Note: the PDK is modified. The flow below ran on IHP SG13G2 with a modified .lib file, in which the cells' delays, pin capacitances and power were randomly rescaled. The results are therefore not those of the original IHP SG13G2. The other PDK files (.lef, .gds, wire RC) are unchanged.

## config.mk

```make
export PLATFORM = ihp-sg13g2
export DESIGN_NAME = stream_sink
export DESIGN_NICKNAME = d
export VERILOG_FILES = /design/src/rtl/stream_sink.sv
export SDC_FILE = /design/constraint.sdc
export NUM_CORES = 1
export LEC_CHECK = 0
export ABC_CLOCK_PERIOD_IN_PS = 6000
export BUFFER_PORTS_ARGS = -buffer_cell sg13g2_buf_2
export CAP_MARGIN = 20
export CORE_MARGIN = 20
export CORE_UTILIZATION = 50
export CTS_CLUSTER_SIZE = 8
export DETAILED_ROUTE_END_ITERATION = 12
export LIB_FILES = /design/modified/sg13g2_stdcell_typ_1p20V_25C.lib
export PLACE_DENSITY = 0.67
export RECOVER_POWER = 50
export SLEW_MARGIN = 10
export SYNTH_ARGS = -nofsm -noshare
export SYNTH_HDL_FRONTEND = slang
export SYNTH_SLANG_ARGS = --single-unit
export TNS_END_PERCENT = 10
```

## constraint.sdc

```tcl
create_clock -name CLK -period 6 [get_ports CLK]
set_clock_uncertainty 0.15 [all_clocks]
set_input_delay 0.3 -clock CLK [delete_from_list [all_inputs] [get_ports CLK]]
set_output_delay 0.3 -clock CLK [all_outputs]
set_load 0.1 [all_outputs]
```

## src/rtl/stream_sink.sv

```systemverilog
// Terminal stream consumer: captures a fixed-length word stream into a circular
// buffer, counts accepted words, flags completion and overflow, and serves host reads.
module stream_sink #(
  parameter int unsigned N     = 16,
  parameter int unsigned DEPTH = 16,
  parameter int unsigned CW    = 16
) (
  input  logic          CLK,
  input  logic          RST_N,
  input  logic          EN,
  input  logic          R_IN,
  input  logic [N-1:0]  D_IN,
  input  logic          START,
  input  logic [CW-1:0] EXPECT,
  input  logic          RD_EN,
  output logic [N-1:0]  RD_DATA,
  output logic          RD_VALID,
  output logic          EMPTY,
  output logic          FULL,
  output logic [CW-1:0] RECEIVED,
  output logic          BUSY,
  output logic          DONE,
  output logic          OVERFLOW
);

  localparam int unsigned AW = $clog2(DEPTH);
  localparam int unsigned OW = AW + 1;

  typedef enum logic [1:0] {
    S_IDLE,
    S_CAPTURE,
    S_DONE
  } state_t;

  state_t        state_q;
  logic [CW-1:0] expect_q;
  logic [AW-1:0] wr_ptr_q;
  logic [AW-1:0] rd_ptr_q;
  logic [OW-1:0] count_q;
  logic [N-1:0]  mem [DEPTH];

  logic          accept_c;
  logic          do_wr_c;
  logic          do_rd_c;
  logic          last_word_c;
  logic [OW-1:0] count_nxt_c;

  // FULL/EMPTY are the registered flags, so a read never frees space for a same-cycle write.
  assign accept_c    = (state_q == S_CAPTURE) && EN && R_IN;
  assign do_wr_c     = accept_c && !FULL;
  assign do_rd_c     = RD_EN && !EMPTY;
  assign last_word_c = (RECEIVED + CW'(1)) == expect_q;

  always_comb begin
    count_nxt_c = count_q;
    if (do_wr_c && !do_rd_c) begin
      count_nxt_c = count_q + OW'(1);
    end else if (do_rd_c && !do_wr_c) begin
      count_nxt_c = count_q - OW'(1);
    end
  end

  // Buffer storage; contents are don't-care after reset or START.
  always_ff @(posedge CLK) begin
    if (do_wr_c && !START) begin
      mem[wr_ptr_q] <= D_IN;
    end
  end

  // Control FSM, pointers, counters and registered outputs.
  always_ff @(posedge CLK or negedge RST_N) begin
    if (!RST_N) begin
      state_q  <= S_IDLE;
      expect_q <= '0;
      wr_ptr_q <= '0;
      rd_ptr_q <= '0;
      count_q  <= '0;
      RD_DATA  <= '0;
      RD_VALID <= 1'b0;
      EMPTY    <= 1'b1;
      FULL     <= 1'b0;
      RECEIVED <= '0;
      BUSY     <= 1'b0;
      DONE     <= 1'b0;
      OVERFLOW <= 1'b0;
    end else begin
      RD_VALID <= 1'b0;
      if (START) begin
        expect_q <= EXPECT;
        wr_ptr_q <= '0;
        rd_ptr_q <= '0;
        count_q  <= '0;
        EMPTY    <= 1'b1;
        FULL     <= 1'b0;
        RECEIVED <= '0;
        OVERFLOW <= 1'b0;
        if (EXPECT == '0) begin
          state_q <= S_DONE;
          BUSY    <= 1'b0;
          DONE    <= 1'b1;
        end else begin
          state_q <= S_CAPTURE;
          BUSY    <= 1'b1;
          DONE    <= 1'b0;
        end
      end else begin
        if (do_wr_c) begin
          wr_ptr_q <= wr_ptr_q + AW'(1);
        end
        if (do_rd_c) begin
          rd_ptr_q <= rd_ptr_q + AW'(1);
          RD_DATA  <= mem[rd_ptr_q];
          RD_VALID <= 1'b1;
        end
        count_q <= count_nxt_c;
        EMPTY   <= (count_nxt_c == '0);
        FULL    <= (count_nxt_c == OW'(DEPTH));
        if (accept_c) begin
          RECEIVED <= RECEIVED + CW'(1);
          if (FULL) begin
            OVERFLOW <= 1'b1;
          end
          if (last_word_c) begin
            state_q <= S_DONE;
            BUSY    <= 1'b0;
            DONE    <= 1'b1;
          end
        end
      end
    end
  end

endmodule

```

## ihp-sg13g2_excerpts/config.mk

```make
# From ihp-sg13g2/config.mk (excerpt)
# A value set with ?= is a default, which the design's own settings replace.
export DONT_USE_CELLS += \
sg13g2_lgcp_1 \
sg13g2_sighold \
sg13g2_slgcp_1 \
sg13g2_dfrbp_2
export IO_PLACER_V ?= Metal2
export IO_PLACER_H ?= Metal3
export CORE_MARGIN ?= 17.5
export PLACE_DENSITY ?= 0.65
export MIN_ROUTING_LAYER    ?= Metal2
export MAX_ROUTING_LAYER    ?= Metal5
```

## ihp-sg13g2_excerpts/tech.lef

```lef
# From ihp-sg13g2/lef/sg13g2_tech.lef (excerpt)
LAYER Metal2
  TYPE ROUTING ;
  DIRECTION VERTICAL ;
  PITCH 0.48 ;
  WIDTH 0.20 ;
END Metal2
LAYER Metal3
  TYPE ROUTING ;
  DIRECTION HORIZONTAL ;
  PITCH 0.42 ;
  WIDTH 0.20 ;
END Metal3
LAYER Metal4
  TYPE ROUTING ;
  DIRECTION VERTICAL ;
  PITCH 0.48 ;
  WIDTH 0.20 ;
END Metal4
LAYER Metal5
  TYPE ROUTING ;
  DIRECTION HORIZONTAL ;
  PITCH 0.42 ;
  WIDTH 0.20 ;
END Metal5
# From ihp-sg13g2/lef/sg13g2_stdcell.lef (excerpt)
SITE CoreSite
  CLASS CORE ;
  SIZE 0.48 BY 3.78 ;
END CoreSite
```

## ihp-sg13g2_excerpts/setRC.tcl

```tcl
# From ihp-sg13g2/setRC.tcl (excerpt)
# kohm/um and pF/um, for estimates until the routed wires are extracted.
set_layer_rc -layer Metal2 -resistance 2.53519E-03 -capacitance 1.69121E-04
set_layer_rc -layer Metal3 -resistance 1.54329E-03 -capacitance 1.82832E-04
set_layer_rc -layer Metal4 -resistance 6.31424E-04 -capacitance 1.66454E-04
set_layer_rc -layer Metal5 -resistance 6.84051E-04 -capacitance 8.57431E-05
set_wire_rc -signal -resistance 2.07259E-03 -capacitance 1.73072E-04
set_wire_rc -clock -resistance 2.48603E-03 -capacitance 1.44812E-04
```

## ihp-sg13g2_excerpts/modified/cells.lib

```liberty
/* modified .lib (not the original values) */
/* Excerpt of the modified library that the flow read. It holds, for a selection of cell families,
   the type with the most total area after synthesis of run 1. Some cells of the worst setup path
   after synthesis of run 1 are included. Delay tables are given for some arcs of that path, cut to
   the rows and columns near its slews and loads. Where several tables fit an arc's edges, the
   slowest sets its delay; tables that set no delay on this path are left out. Further tables are
   examples, with their first few index points only. Everything else is left out. */
/* /design/modified/sg13g2_stdcell_typ_1p20V_25C.lib (modified) */
library (sg13g2_stdcell_typ_1p20V_25C) {
  delay_model : table_lookup;
  capacitive_load_unit (1,pf);
  leakage_power_unit : "1pW";
  time_unit : "1ns";
  voltage_unit : "1V";
  input_threshold_pct_fall : 50;
  input_threshold_pct_rise : 50;
  nom_voltage : 1.2;
  output_threshold_pct_fall : 50;
  output_threshold_pct_rise : 50;
  slew_lower_threshold_pct_fall : 20;
  slew_lower_threshold_pct_rise : 20;
  slew_upper_threshold_pct_fall : 80;
  slew_upper_threshold_pct_rise : 80;
  power_lut_template (POWER_7x7ds1) {
    variable_1 : input_transition_time;
    variable_2 : total_output_net_capacitance;
  }
  lu_table_template (TIMING_DELAY_7x7ds1) {
    variable_1 : input_net_transition;
    variable_2 : total_output_net_capacitance;
  }
  power_lut_template (passive_POWER_7x1ds1) {
    variable_1 : input_transition_time;
  }
  cell (sg13g2_a221oi_1) {
    area : 14.5152;
    cell_leakage_power : 296.769;
    pin (Y) {
      direction : "output";
      function : "!((A1*A2)+(B1*B2)+C1)";
    }
    pin (A1) {
      direction : "input";
      capacitance : 0.0034412;
    }
    pin (A2) {
      direction : "input";
      capacitance : 0.00348287;
    }
    pin (B1) {
      direction : "input";
      capacitance : 0.00339245;
    }
    pin (B2) {
      direction : "input";
      capacitance : 0.00350388;
    }
    pin (C1) {
      direction : "input";
      capacitance : 0.00331284;
    }
  }
  cell (sg13g2_a22oi_1) {
    area : 10.8486;
    pin (Y) {
      direction : "output";
      function : "!((A1*A2)+(B1*B2))";
      timing () {
        related_pin : "B1";
        timing_sense : negative_unate;
        timing_type : combinational;
        when : "(A1 * !A2)";
        cell_rise (TIMING_DELAY_7x7ds1) {
          index_1 ("0.0186, 0.0966, 0.174");
          index_2 ("0.001, 0.0234");
          values ( \
            "0.0661342, 0.219571", \
            "0.101609, 0.261263", \
            "0.125805, 0.301175" \
          );
        }
      }
    }
    pin (A1) {
      direction : "input";
      capacitance : 0.00360019;
    }
    pin (A2) {
      direction : "input";
      capacitance : 0.003591;
    }
    pin (B1) {
      direction : "input";
      capacitance : 0.00352393;
    }
    pin (B2) {
      direction : "input";
      capacitance : 0.00349785;
    }
  }
  cell (sg13g2_and2_1) {
    area : 9.072;
    cell_leakage_power : 162.38;
    pin (X) {
      direction : "output";
      function : "(A*B)";
    }
    pin (A) {
      direction : "input";
      capacitance : 0.00251713;
    }
    pin (B) {
      direction : "input";
      capacitance : 0.00251076;
    }
  }
  cell (sg13g2_and4_1) {
    area : 14.5152;
    pin (X) {
      direction : "output";
      function : "(A*B*C*D)";
      timing () {
        related_pin : "D";
        timing_sense : positive_unate;
        timing_type : combinational;
        cell_rise (TIMING_DELAY_7x7ds1) {
          index_1 ("0.0186, 0.0966, 0.174");
          index_2 ("0.001, 0.0234");
          values ( \
            "0.141066, 0.22474", \
            "0.169295, 0.253356", \
            "0.190028, 0.275146" \
          );
        }
      }
    }
    pin (A) {
      direction : "input";
      capacitance : 0.00234607;
    }
    pin (B) {
      direction : "input";
      capacitance : 0.00247083;
    }
    pin (C) {
      direction : "input";
      capacitance : 0.00246628;
    }
    pin (D) {
      direction : "input";
      capacitance : 0.00247416;
    }
  }
  cell (sg13g2_buf_1) {
    area : 7.2576;
    cell_leakage_power : 130.174;
    pin (X) {
      direction : "output";
      function : "A";
      internal_power () {
        related_pin : "A";
        rise_power (POWER_7x7ds1) {
          index_1 ("0.0186, 0.0966");
          index_2 ("0.001, 0.0234, 0.039");
          values ( \
            "0.00845734, 0.00906414, 0.00904856", \
            "0.00805571, 0.00855308, 0.00866675" \
          );
        }
      }
    }
    pin (A) {
      direction : "input";
      capacitance : 0.00239919;
    }
  }
  cell (sg13g2_buf_8) {
    area : 23.5872;
    pin (X) {
      direction : "output";
      function : "A";
      timing () {
        related_pin : "A";
        timing_sense : positive_unate;
        timing_type : combinational;
        cell_rise (TIMING_DELAY_7x7ds1) {
          index_1 ("0.3294, 0.6408, 1.263");
          index_2 ("0.001, 0.1872");
          values ( \
            "0.223074, 0.339716", \
            "0.294182, 0.42468", \
            "0.390788, 0.546849" \
          );
        }
      }
    }
    pin (A) {
      direction : "input";
      capacitance : 0.00907973;
    }
  }
  cell (sg13g2_dfrbpq_1) {
    area : 48.9888;
    cell_leakage_power : 576.883;
    pin (Q) {
      direction : "output";
      function : "IQ";
      timing () {
        related_pin : "CLK";
        timing_sense : non_unate;
        timing_type : rising_edge;
        cell_rise (TIMING_DELAY_7x7ds1) {
          index_1 ("0.0186, 0.0966");
          index_2 ("0.108, 0.18");
          values ( \
            "0.625109, 0.897982", \
            "0.677146, 0.950192" \
          );
        }
      }
    }
    pin (CLK) {
      direction : "input";
      capacitance : 0.00285277;
      internal_power () {
        rise_power (passive_POWER_7x1ds1) {
          index_1 ("0.0186, 0.0966");
          values ( \
            "0.0170121, 0.0164172" \
          );
        }
      }
    }
    pin (D) {
      direction : "input";
      capacitance : 0.00146221;
    }
    pin (RESET_B) {
      direction : "input";
      capacitance : 0.00523926;
    }
    ff (IQ,IQN) {
      clear : "RESET_B'";
      clocked_on : "CLK";
      next_state : "D";
    }
  }
  cell (sg13g2_inv_1) {
    area : 5.4432;
    cell_leakage_power : 71.1936;
    pin (Y) {
      direction : "output";
      function : "!(A)";
      timing () {
        related_pin : "A";
        timing_sense : negative_unate;
        timing_type : combinational;
        cell_rise (TIMING_DELAY_7x7ds1) {
          index_1 ("0.0186, 0.0966, 0.174");
          index_2 ("0.001, 0.0234, 0.039");
          values ( \
            "0.0191252, 0.0789541, 0.119167", \
            "0.0370451, 0.118462, 0.160278", \
            "0.0459971, 0.149758, 0.19645" \
          );
        }
      }
    }
    pin (A) {
      direction : "input";
      capacitance : 0.00255203;
    }
  }
  cell (sg13g2_mux2_1) {
    area : 18.144;
    cell_leakage_power : 544.409;
    pin (X) {
      direction : "output";
      function : "(!S*A0)+(S*A1)";
      timing () {
        related_pin : "S";
        timing_sense : negative_unate;
        timing_type : combinational;
        when : "(A0 * !A1)";
        cell_fall (TIMING_DELAY_7x7ds1) {
          index_1 ("0.0966, 0.174, 0.3294, 0.6408");
          index_2 ("0.001, 0.0234");
          values ( \
            "0.257988, 0.356995", \
            "0.289899, 0.38873", \
            "0.335673, 0.434644", \
            "0.402626, 0.501633" \
          );
        }
      }
      internal_power () {
        related_pin : "S";
        rise_power (POWER_7x7ds1) {
          index_1 ("0.0186, 0.0966, 0.174");
          index_2 ("0.001, 0.0234, 0.039");
          values ( \
            "0.0126167, 0.0131457, 0.013184", \
            "0.0124897, 0.012992, 0.0130731", \
            "0.0124464, 0.0128502, 0.0129358" \
          );
        }
      }
    }
    pin (A0) {
      direction : "input";
      capacitance : 0.00308641;
    }
    pin (A1) {
      direction : "input";
      capacitance : 0.00320192;
    }
    pin (S) {
      direction : "input";
      capacitance : 0.00560584;
    }
  }
  cell (sg13g2_nand3_1) {
    area : 9.072;
    cell_leakage_power : 121.187;
    pin (Y) {
      direction : "output";
      function : "!(A*B*C)";
    }
    pin (A) {
      direction : "input";
      capacitance : 0.00276458;
    }
    pin (B) {
      direction : "input";
      capacitance : 0.00288911;
    }
    pin (C) {
      direction : "input";
      capacitance : 0.00286;
    }
  }
  cell (sg13g2_nand4_1) {
    area : 10.8864;
    pin (Y) {
      direction : "output";
      function : "!(A*B*C*D)";
      timing () {
        related_pin : "D";
        timing_sense : negative_unate;
        timing_type : combinational;
        cell_fall (TIMING_DELAY_7x7ds1) {
          index_1 ("0.0186, 0.0966");
          index_2 ("0.001, 0.0234, 0.039");
          values ( \
            "0.121946, 0.383508, 0.563655", \
            "0.159927, 0.426278, 0.606956" \
          );
        }
      }
    }
    pin (A) {
      direction : "input";
      capacitance : 0.00275619;
    }
    pin (B) {
      direction : "input";
      capacitance : 0.00288993;
    }
    pin (C) {
      direction : "input";
      capacitance : 0.00290791;
    }
    pin (D) {
      direction : "input";
      capacitance : 0.00287937;
    }
  }
  cell (sg13g2_nor2_1) {
    area : 7.2576;
    cell_leakage_power : 117.751;
    pin (Y) {
      direction : "output";
      function : "!(A+B)";
    }
    pin (A) {
      direction : "input";
      capacitance : 0.00279743;
    }
    pin (B) {
      direction : "input";
      capacitance : 0.00268554;
    }
  }
  cell (sg13g2_nor4_2) {
    area : 21.7728;
    pin (Y) {
      direction : "output";
      function : "!(A+B+C+D)";
      timing () {
        related_pin : "B";
        timing_sense : negative_unate;
        timing_type : combinational;
        cell_rise (TIMING_DELAY_7x7ds1) {
          index_1 ("0.174, 0.3294, 0.6408");
          index_2 ("0.001, 0.0468");
          values ( \
            "0.127524, 0.369062", \
            "0.14709, 0.40369", \
            "0.170698, 0.4653" \
          );
        }
      }
    }
    pin (A) {
      direction : "input";
      capacitance : 0.00529817;
    }
    pin (B) {
      direction : "input";
      capacitance : 0.00525979;
    }
    pin (C) {
      direction : "input";
      capacitance : 0.0052183;
    }
    pin (D) {
      direction : "input";
      capacitance : 0.00509125;
    }
  }
  cell (sg13g2_o21ai_1) {
    area : 9.072;
    cell_leakage_power : 249.481;
    pin (Y) {
      direction : "output";
      function : "!((A1+A2)*B1)";
      timing () {
        related_pin : "A1";
        timing_sense : negative_unate;
        timing_type : combinational;
        cell_rise (TIMING_DELAY_7x7ds1) {
          index_1 ("0.0186, 0.0966, 0.174");
          index_2 ("0.001, 0.0234, 0.039");
          values ( \
            "0.0929097, 0.310842, 0.460068", \
            "0.132534, 0.355884, 0.505504", \
            "0.158299, 0.394433, 0.544601" \
          );
        }
      }
    }
    pin (A1) {
      direction : "input";
      capacitance : 0.00330412;
    }
    pin (A2) {
      direction : "input";
      capacitance : 0.00327379;
    }
    pin (B1) {
      direction : "input";
      capacitance : 0.00314544;
    }
  }
  cell (sg13g2_or3_1) {
    area : 12.7008;
    cell_leakage_power : 245.065;
    pin (X) {
      direction : "output";
      function : "(A+B+C)";
      timing () {
        related_pin : "A";
        timing_sense : positive_unate;
        timing_type : combinational;
        cell_rise (TIMING_DELAY_7x7ds1) {
          index_1 ("0.0186, 0.0966");
          index_2 ("0.001, 0.0234, 0.039");
          values ( \
            "0.0800499, 0.163924, 0.218125", \
            "0.130748, 0.215111, 0.269262" \
          );
        }
      }
    }
    pin (A) {
      direction : "input";
      capacitance : 0.00249046;
    }
    pin (B) {
      direction : "input";
      capacitance : 0.00242652;
    }
    pin (C) {
      direction : "input";
      capacitance : 0.00230696;
    }
  }
  cell (sg13g2_tiehi) {
    area : 7.2576;
    cell_leakage_power : 129.487;
    pin (L_HI) {
      direction : "output";
      function : "1";
    }
  }
  cell (sg13g2_xnor2_1) {
    area : 14.5152;
    cell_leakage_power : 323.313;
    pin (Y) {
      direction : "output";
      function : "!(A^B)";
      timing () {
        related_pin : "A";
        timing_sense : non_unate;
        timing_type : combinational;
        cell_rise (TIMING_DELAY_7x7ds1) {
          index_1 ("0.0186, 0.0966, 0.174");
          index_2 ("0.001, 0.0234, 0.039");
          values ( \
            "0.056028, 0.192007, 0.284637", \
            "0.0843959, 0.22514, 0.318145", \
            "0.102019, 0.253758, 0.347566" \
          );
        }
      }
    }
    pin (A) {
      direction : "input";
      capacitance : 0.00528448;
    }
    pin (B) {
      direction : "input";
      capacitance : 0.00478301;
    }
  }
}
```

# results with the modified .lib
======== Use of the excerpt's cells after synthesis of run 1 ========
instances and area
  cell              count  total area (µm²)
  dfrbpq_1          323    15823.4
  mux2_1            313    5679.1
  buf_1             57     413.7
  buf_8             17     401.0
  xnor2_1           23     333.8
  nor2_1            41     297.6
  nand3_1           29     263.1
  o21ai_1           17     154.2
  nor4_2            6      130.6
  nand4_1           10     108.9
  a221oi_1          7      101.6
  inv_1             17     92.5
  a22oi_1           8      86.8
  or3_1             6      76.2
  and2_1            8      72.6
  and4_1            4      58.1
  tiehi             1      7.3
  other types (17)  208    4111.4
  total             1095   28211.8

======== Cell delays on the worst setup path before layout of run 1 ========
OpenSTA, ideal clock, no wires.
start of the path
  path type ............................... register to register
  clock arrival at the launching flip-flop .. 0.0000 ns
arc by arc
  cell      arc       transitions   input transition (ns)  fanout  load (pF)  arc delay (ns)  arrival at the output (ns)
  dfrbpq_1  CLK to Q  rise to rise  0.0000                 2       0.1092     0.6174          0.6174
  buf_8     A to X    rise to rise  0.6127                 6       0.0248     0.3042          0.9216
  nand4_1   D to Y    rise to fall  0.0736                 4       0.0160     0.3267          1.2483
  nor4_2    B to Y    fall to rise  0.4476                 5       0.0202     0.2699          1.5182
  mux2_1    S to X    rise to fall  0.2234                 1       0.0034     0.3149          1.8331
  a22oi_1   B1 to Y   fall to rise  0.0569                 1       0.0025     0.0942          1.9273
  and4_1    D to X    rise to rise  0.0777                 2       0.0069     0.1845          2.1118
  a21o_1    A2 to X   rise to rise  0.0552                 1       0.0014     0.1180          2.2298
end of the path
  arrival time ............................ 2.2298 ns
  data required time ...................... 5.6870 ns
  path slack .............................. 3.4572 ns

# results with the modified .lib
==> flow_summary.yaml, run 1 <==
outcome:
  status: "complete, no violations"
cells_and_area:
  drive_gt1_share_pct: 6.31
  n_antenna_cell: 0
  fin_util_pct: 59.4
  fin_nets: 1554
  syn2layout_area_growth_pct: 17.1
logic_synthesis:
  synth-seq-cells: 323
  postSynthAreaPerCell_um2: 25.8
  seq_area_frac_synth_pct: 56.1
  synth-main-ff-cell: "dfrbpq_1"
  synth_cell_types: 34
  ys_warn_count: 1
  syn_area_mm2: 0.0282
  yosysTopAreaCell: "dfrbpq_1"
  synth_area_leaders: "dfrbpq_1 56%, mux2_1 20%, mux4_1 8.5%"
  synthCells: 1095
  netlist.area_leader.share_pct: 56.1
sta:
  period_share_pct: 55.8
  drv_fanout: 0
  rsz0062_at_grt: "false"
  worst_slack_ns: 2.65
  slew_viol_final: 0
  fin_hold_ws_ns: 0.0449
  fmax_mhz: 299
  tns_ns: 0
  relSlewSlack_pct: 73.8
  worst_slew_pin_slew_ns: 0.658
  hold_violations: 0
  fin_crit_ns: 3.35
  setup_viol: 0
critical_path:
  r2r-start: "state_q[0]"
  cpPeakStageDelay_ns: 0.54
  path_delay_family: "simple AND/OR/NAND/NOR gates"
  crit_buf_inv: 2
  startpoint: "state_q[0]"
  path_cells: "nor2b_1 > and3_1 > nand2_1 > nor4_1 > nand2_1 > buf_1 > buf_1 > mux2_1"
  crit_required_ns: 6.17
  worstPathArrival_ns: 3.52
  path_class: "register to register"
  timing.rr.end: "mem[9][11]"
  endpoint_kind: "register"
  r2r_cells: 8
  reg2reg_slack_ns: 2.65
  path_max_fanout: 8
  critPathSlowestCell: "nand2_1"
  start_kind: "register"
floorplan:
  rows: 62
  fp.dieH_um: 278
  dieArea_mm2: 0.0770
  core_mm2: 0.0556
  initial_utilization_pct: 50.8
  fp.dieW_um: 278
  num_tap_cells: 0
  io_pins: 76
clock_tree:
  clk_path_buf_depth: 3
  post_cts.repair.setup_buffers: 0
  cts_buffers: 50
  ctsHoldBuffers: 34
  clk_pin_slew_ns: 0.04
  cts_root_buffer: "buf_8"
  cts_tree: "built"
  h-tree-depth: 3
  clock_latency_ns: 0.51
  cts.sinks: 323
  cts_resized: 0
route:
  wl_um: 50400
  vias_per_cell: 6.07
  ant_nets: 0
  first_pass_iters: 4
  vias: 9236
  dr.first_iter.drc_count: 304
  routedWlPerCell_um: 33.1
  drc_errors: 0
place:
  preCtsSetupSlack_ns: 2.75
  portBuffers: 75
  post-dp-hpwl_um: 36700
  gp_congestion: 0.499
global_route:
  grt_max_degree: 9
  grt_use_total_pct: 8.54
  grt_busiest_layer: "Metal2"
  metal4_usage_pct: 0.146
  antenna_found_initial: 0
  overflow: 0
  grt_pass1_vias: 10100
  metal3_usage_pct: 14.1
  grt_pass1_wl_um: 75900
  grt_use_metal2_pct: 20.6
min_path:
  hp-start: "D_IN[15]"
  hp-class: "primary input to register"
  hold_depth: 2
  whs_endpoint: "mem[10][15]"
power:
  power_density_mw_per_mm2: 247
  power.leakage_nw: 3340
  peakVddDrop_mv: 2.91
  report.power.total_mw: 8.17
flow_run:
  maxCapViolCount: 0
-- cell type report --
type	instances	area (um^2)
inverter	17	92.5
fill	2676	22500
tie	256	1860
sequential	323	15800
timing repair buffer	226	2010
clock buffer	58	2430
multi-input combinational	642	10800
-- logic make-up after synthesis --
| kind of cell | Yosys count | share of synthesized area, % |
|---|---|---|
| simple gates | 175 | 5.81 |
| compound gates | 45 | 1.66 |
| mux | 376 | 28.6 |
| xor+xnor | 46 | 2.37 |
| other cells | 1 | 0.0257 |
| buf+inv | 129 | 5.42 |
| flops | 323 | 56.1 |
-- sequential cells by signal, summed over array words and instances (netlist names) --
name	count
state_q	1
EMPTY	1
rd_ptr_q	4
FULL	1
count_q	5
OVERFLOW	1
RD_VALID	1
wr_ptr_q	4
mem	256
DONE	1
expect_q	16
RECEIVED	16
RD_DATA	16
-- Yosys cell counts (6+ instances only) --
cell type and n:
o21ai_1 17, dfrbpq_1 323, nand4_1 10, nand3_1 29
mux4_1 63, a21oi_1 11, and2_1 8, nor3_1 7
xnor2_1 23, nand2b_1 11, buf_1 57, or3_1 6
a22oi_1 8, buf_8 17, buf_4 24, buf_2 10
a221oi_1 7, nor4_1 8, nor2_1 41, inv_1 17
mux2_1 313, nor4_2 6, xor2_1 23, nand2_1 32
-- where the power goes --
group	internal, mW	switching [mW]
Clock	1.90	0.659
Combinational	0.393	0.391
Sequential	4.76	0.0654
-- worst max-delay path by stage --
| stage | endpoint | slack (ns) | cells past startpoint |
|---|---|---|---|
| floorplan | DONE | 3.46 | 7 |
| global placement | RD_DATA[5] | 2.75 | 8 |
| CTS | RD_DATA[5] | 2.73 | 8 |
| detailed placement | RD_DATA[5] | 2.75 | 8 |
| finish | mem[9][11] | 2.65 | 8 |
| global route | mem[15][5] | 2.32 | 8 |
-- stage by stage --
stage	instance area (um^2)	std cells
after floorplan	30100	1350
after global placement	30200	1430
after detailed placement	30200	1430
after CTS	33100	1522
after global routing	33000	1522
final	33000	1522
-- cell usage in the layout, fill, tap and decap left out, types with 12 or more instances in the layout --
cell type | synthesis | layout
xor2_1 | 23 | 23
nor2_1 | 41 | 41
tiehi | 1 | 256
o21ai_1 | 17 | 17
buf_1 | 57 | 156
mux4_1 | 63 | 63
buf_16 | 4 | 49
nand3_1 | 29 | 29
nand2_1 | 32 | 33
nor4_1 | 8 | 12
dfrbpq_1 | 323 | 323
buf_2 | 10 | 36
dlygate4sd3_1 | 0 | 34
xnor2_1 | 23 | 23
inv_1 | 17 | 17
mux2_1 | 313 | 313
-- metal layers --
| metal | wire length (um) | vias up |
|---|---|---|
| Metal1 | - | 4851 |
| Metal2 | 26000 | 4290 |
| Metal3 | 23500 | 95 |
| Metal4 | 921 | 0 |
| Metal5 | 0 | - |
-- worst register-to-register path: cells and delay by family, from the launching register on --
family / cells / stage delay [ns]
simple gates: 5 / 1.42
flops: 1 / 0.27
buf+inv: 2 / 0.98
mux: 1 / 0.35
No activity file was read; power rests on OpenSTA's default activity.
==> run 2, diff against run 1 <==
--- a/config.mk
+++ b/config.mk
@@ -5,7 +5,7 @@
 export SDC_FILE = /design/constraint.sdc
 export NUM_CORES = 1
 export LEC_CHECK = 0
-export ABC_CLOCK_PERIOD_IN_PS = 6000
+export ABC_CLOCK_PERIOD_IN_PS = 3100
 export BUFFER_PORTS_ARGS = -buffer_cell sg13g2_buf_2
 export CAP_MARGIN = 20
 export CORE_MARGIN = 20
==> constraint.sdc (replaced) <==
create_clock -name CLK -period 3.1 [get_ports CLK]
set_clock_uncertainty 0.15 [all_clocks]
set_input_delay 0.155 -clock CLK [delete_from_list [all_inputs] [get_ports CLK]]
set_output_delay 0.155 -clock CLK [all_outputs]
set_load 0.1 [all_outputs]
# results with the modified .lib
==> run 2 against run 1 <==
- wire length decreased by 0.94%
- non-clock buffer count grew 26
- power grew 94%
- sequential power increased by 94%
- setup slack lost 2.2 ns
- combinational power grew 96%
- maximum frequency increased by 25%
- largest cell class unchanged
==> flow_summary.yaml, run 2 (same netlist as run 1, synthesis figures left out) <==
sta:
  hold_violations: 0
  setup_viol: 0
  tns_ns: 0
  relSlewSlack_pct: 69.3
  fmax_mhz: 373
  period_share_pct: 86.6
  fin_crit_ns: 2.68
  worst_slack_ns: 0.416
  drv_fanout: 0
  slew_viol_final: 0
  worst_slew_pin_slew_ns: 0.770
  rsz0062_at_grt: "false"
global_route:
  antenna_found_initial: 0
  overflow: 0
  grt_max_degree: 9
  grt_pass1_wl_um: 76300
  grt_pass1_vias: 10300
  grt_use_total_pct: 8.55
route:
  dr.first_iter.drc_count: 387
  drt-metal2-wl_um: 26400
  first_pass_iters: 5
  wl_um: 50000
  top_layer: "Metal4"
  vias: 9246
  vias_per_cell: 5.97
  routed-wl-metal4_um: 718
  drc_errors: 0
  routedWlPerCell_um: 32.3
  ant_nets: 0
  route.metal3.wl_um: 22900
critical_path:
  start_kind: "register"
  reg2reg_slack_ns: 0.42
  crit_required_ns: 3.29
  endpoint_kind: "register"
  path_max_fanout: 6
  path_class: "register to register"
  worstPathArrival_ns: 2.88
place:
  post-dp-hpwl_um: 37600
  portBuffers: 75
  gp_congestion: 0.503
  dp_cells: 1454
  preCtsSetupSlack_ns: 0.440
cells_and_area:
  most-common-layout-cells: "323 x dfrbpq_1, 313 x mux2_1, 256 x tiehi"
  fin_nets: 1580
  syn2layout_area_growth_pct: 18.2
  n_antenna_cell: 0
  stdcell_count: 1548
  final_common_cell: "dfrbpq_1"
  largest_reg_flops: 256
  fin_util_pct: 60.0
  regMostFlops: "mem"
  drive_gt1_share_pct: 7.75
power:
  p_switching_mw: 2.17
  combPwrFrac_pct: 9.7
  p_int_mw: 13.7
  report.power.total_mw: 15.8
  power.share.switching_pct: 13.7
  peakVddDrop_mv: 7.22
  power_frac_clock_pct: 31.4
  power.leakage_nw: 3330
  seqPwrFrac_pct: 58.9
  power_density_mw_per_mm2: 475
floorplan:
  dieArea_mm2: 0.0770
  fp.dieW_um: 278
  fp.dieH_um: 278
  rows: 62
  num_tap_cells: 0
  io_pins: 76
  core_mm2: 0.0556
  initial_utilization_pct: 50.8
clock_tree:
  cts_tree: "built"
  post_cts.repair.setup_buffers: 0
  clk_pin_slew_ns: 0.04
  clock_latency_ns: 0.51
  cts_buffers: 50
  h-tree-depth: 3
  cts_root_buffer: "buf_8"
  cts.sinks: 323
  clk_path_buf_depth: 3
min_path:
  hp-class: "primary input to register"
flow_run:
  maxCapViolCount: 0
outcome:
  status: "complete, no violations"
run 2: cell types whose count changed in the layout (fill, tap and decap cells not counted):
cell | previous run | this run
buf_2 | 36 | 52
buf_4 | 0 | 4
buf_1 | 156 | 158
buf_8 | 9 | 11
dlygate4sd3_1 | 34 | 36
nand2_1 | 33 | 32
nand2_2 | 0 | 1
nor4_1 | 12 | 11
nor4_2 | 2 | 3
run 2: through the flow:
stage          instance area, um^2  hold slack, ns
2_1_floorplan                30100           0.138
3_3_place_gp                 30400           0.240
3_5_place_dp                 30400           0.232
4_1_cts                      33500          0.0418
5_1_grt                      33300          0.0658
6_report                     33300          0.0745
run 2: layout make-up:
| cell class | instances | area (um^2) |
|---|---|---|
| sequential | 323 | 15800 |
| fill | 2604 | 22200 |
| tie | 256 | 1860 |
| multi-input combinational | 642 | 10800 |
| clock buffer | 58 | 2430 |
| timing repair buffer | 252 | 2310 |
| inverter | 17 | 92.5 |
run 2: final timing paths:
kind | from | end | depth (start not counted)
max | state_q[0] | mem[15][5] | 7
min | D_IN[12] | mem[1][12] | 3
max reg2reg | state_q[0] | mem[15][5] | 7
min reg2reg | OVERFLOW | OVERFLOW | 2
max in group asynchronous | RST_N | expect_q[13] | 4
min in group asynchronous | RST_N | RD_DATA[5] | 2
run 2: routing by layer:
| layer | vias to the layer above | track usage, % |
|---|---|---|
| Metal1 | 4906 | - |
| Metal2 | 4212 | 20.8 |
| Metal3 | 128 | 14.0 |
| Metal4 | 0 | 0.0954 |
| Metal5 | - | 0 |
run 2: critical path, stage by stage, from the launching register on:
cell and delay [ns]:
dfrbpq_1 0.29, nor2b_1 0.14, and3_1 0.22, nand2_2 0.20, nor4_2 0.17, nand3_1 0.59
buf_1 0.46, mux2_1 0.30
run 2: power by group through the flow:
| stage | sequential (mW) | clock [mW] | combinational [mW] |
|---|---|---|---|
| global placement | 9.44 | 0 | 1.53 |
| floorplan | 9.74 | 0 | 0.910 |
| finish | 9.33 | 4.97 | 1.54 |
| CTS | 9.33 | 5.00 | 1.58 |
| global route | 9.35 | 5.16 | 1.62 |
| detailed placement | 9.45 | 0 | 1.54 |
run 2: timing repair:
item,in CTS,in global routing
gates resized for setup,0,0
setup endpoints to repair,0,0
hold endpoints to repair,75,0
hold buffers,36,0
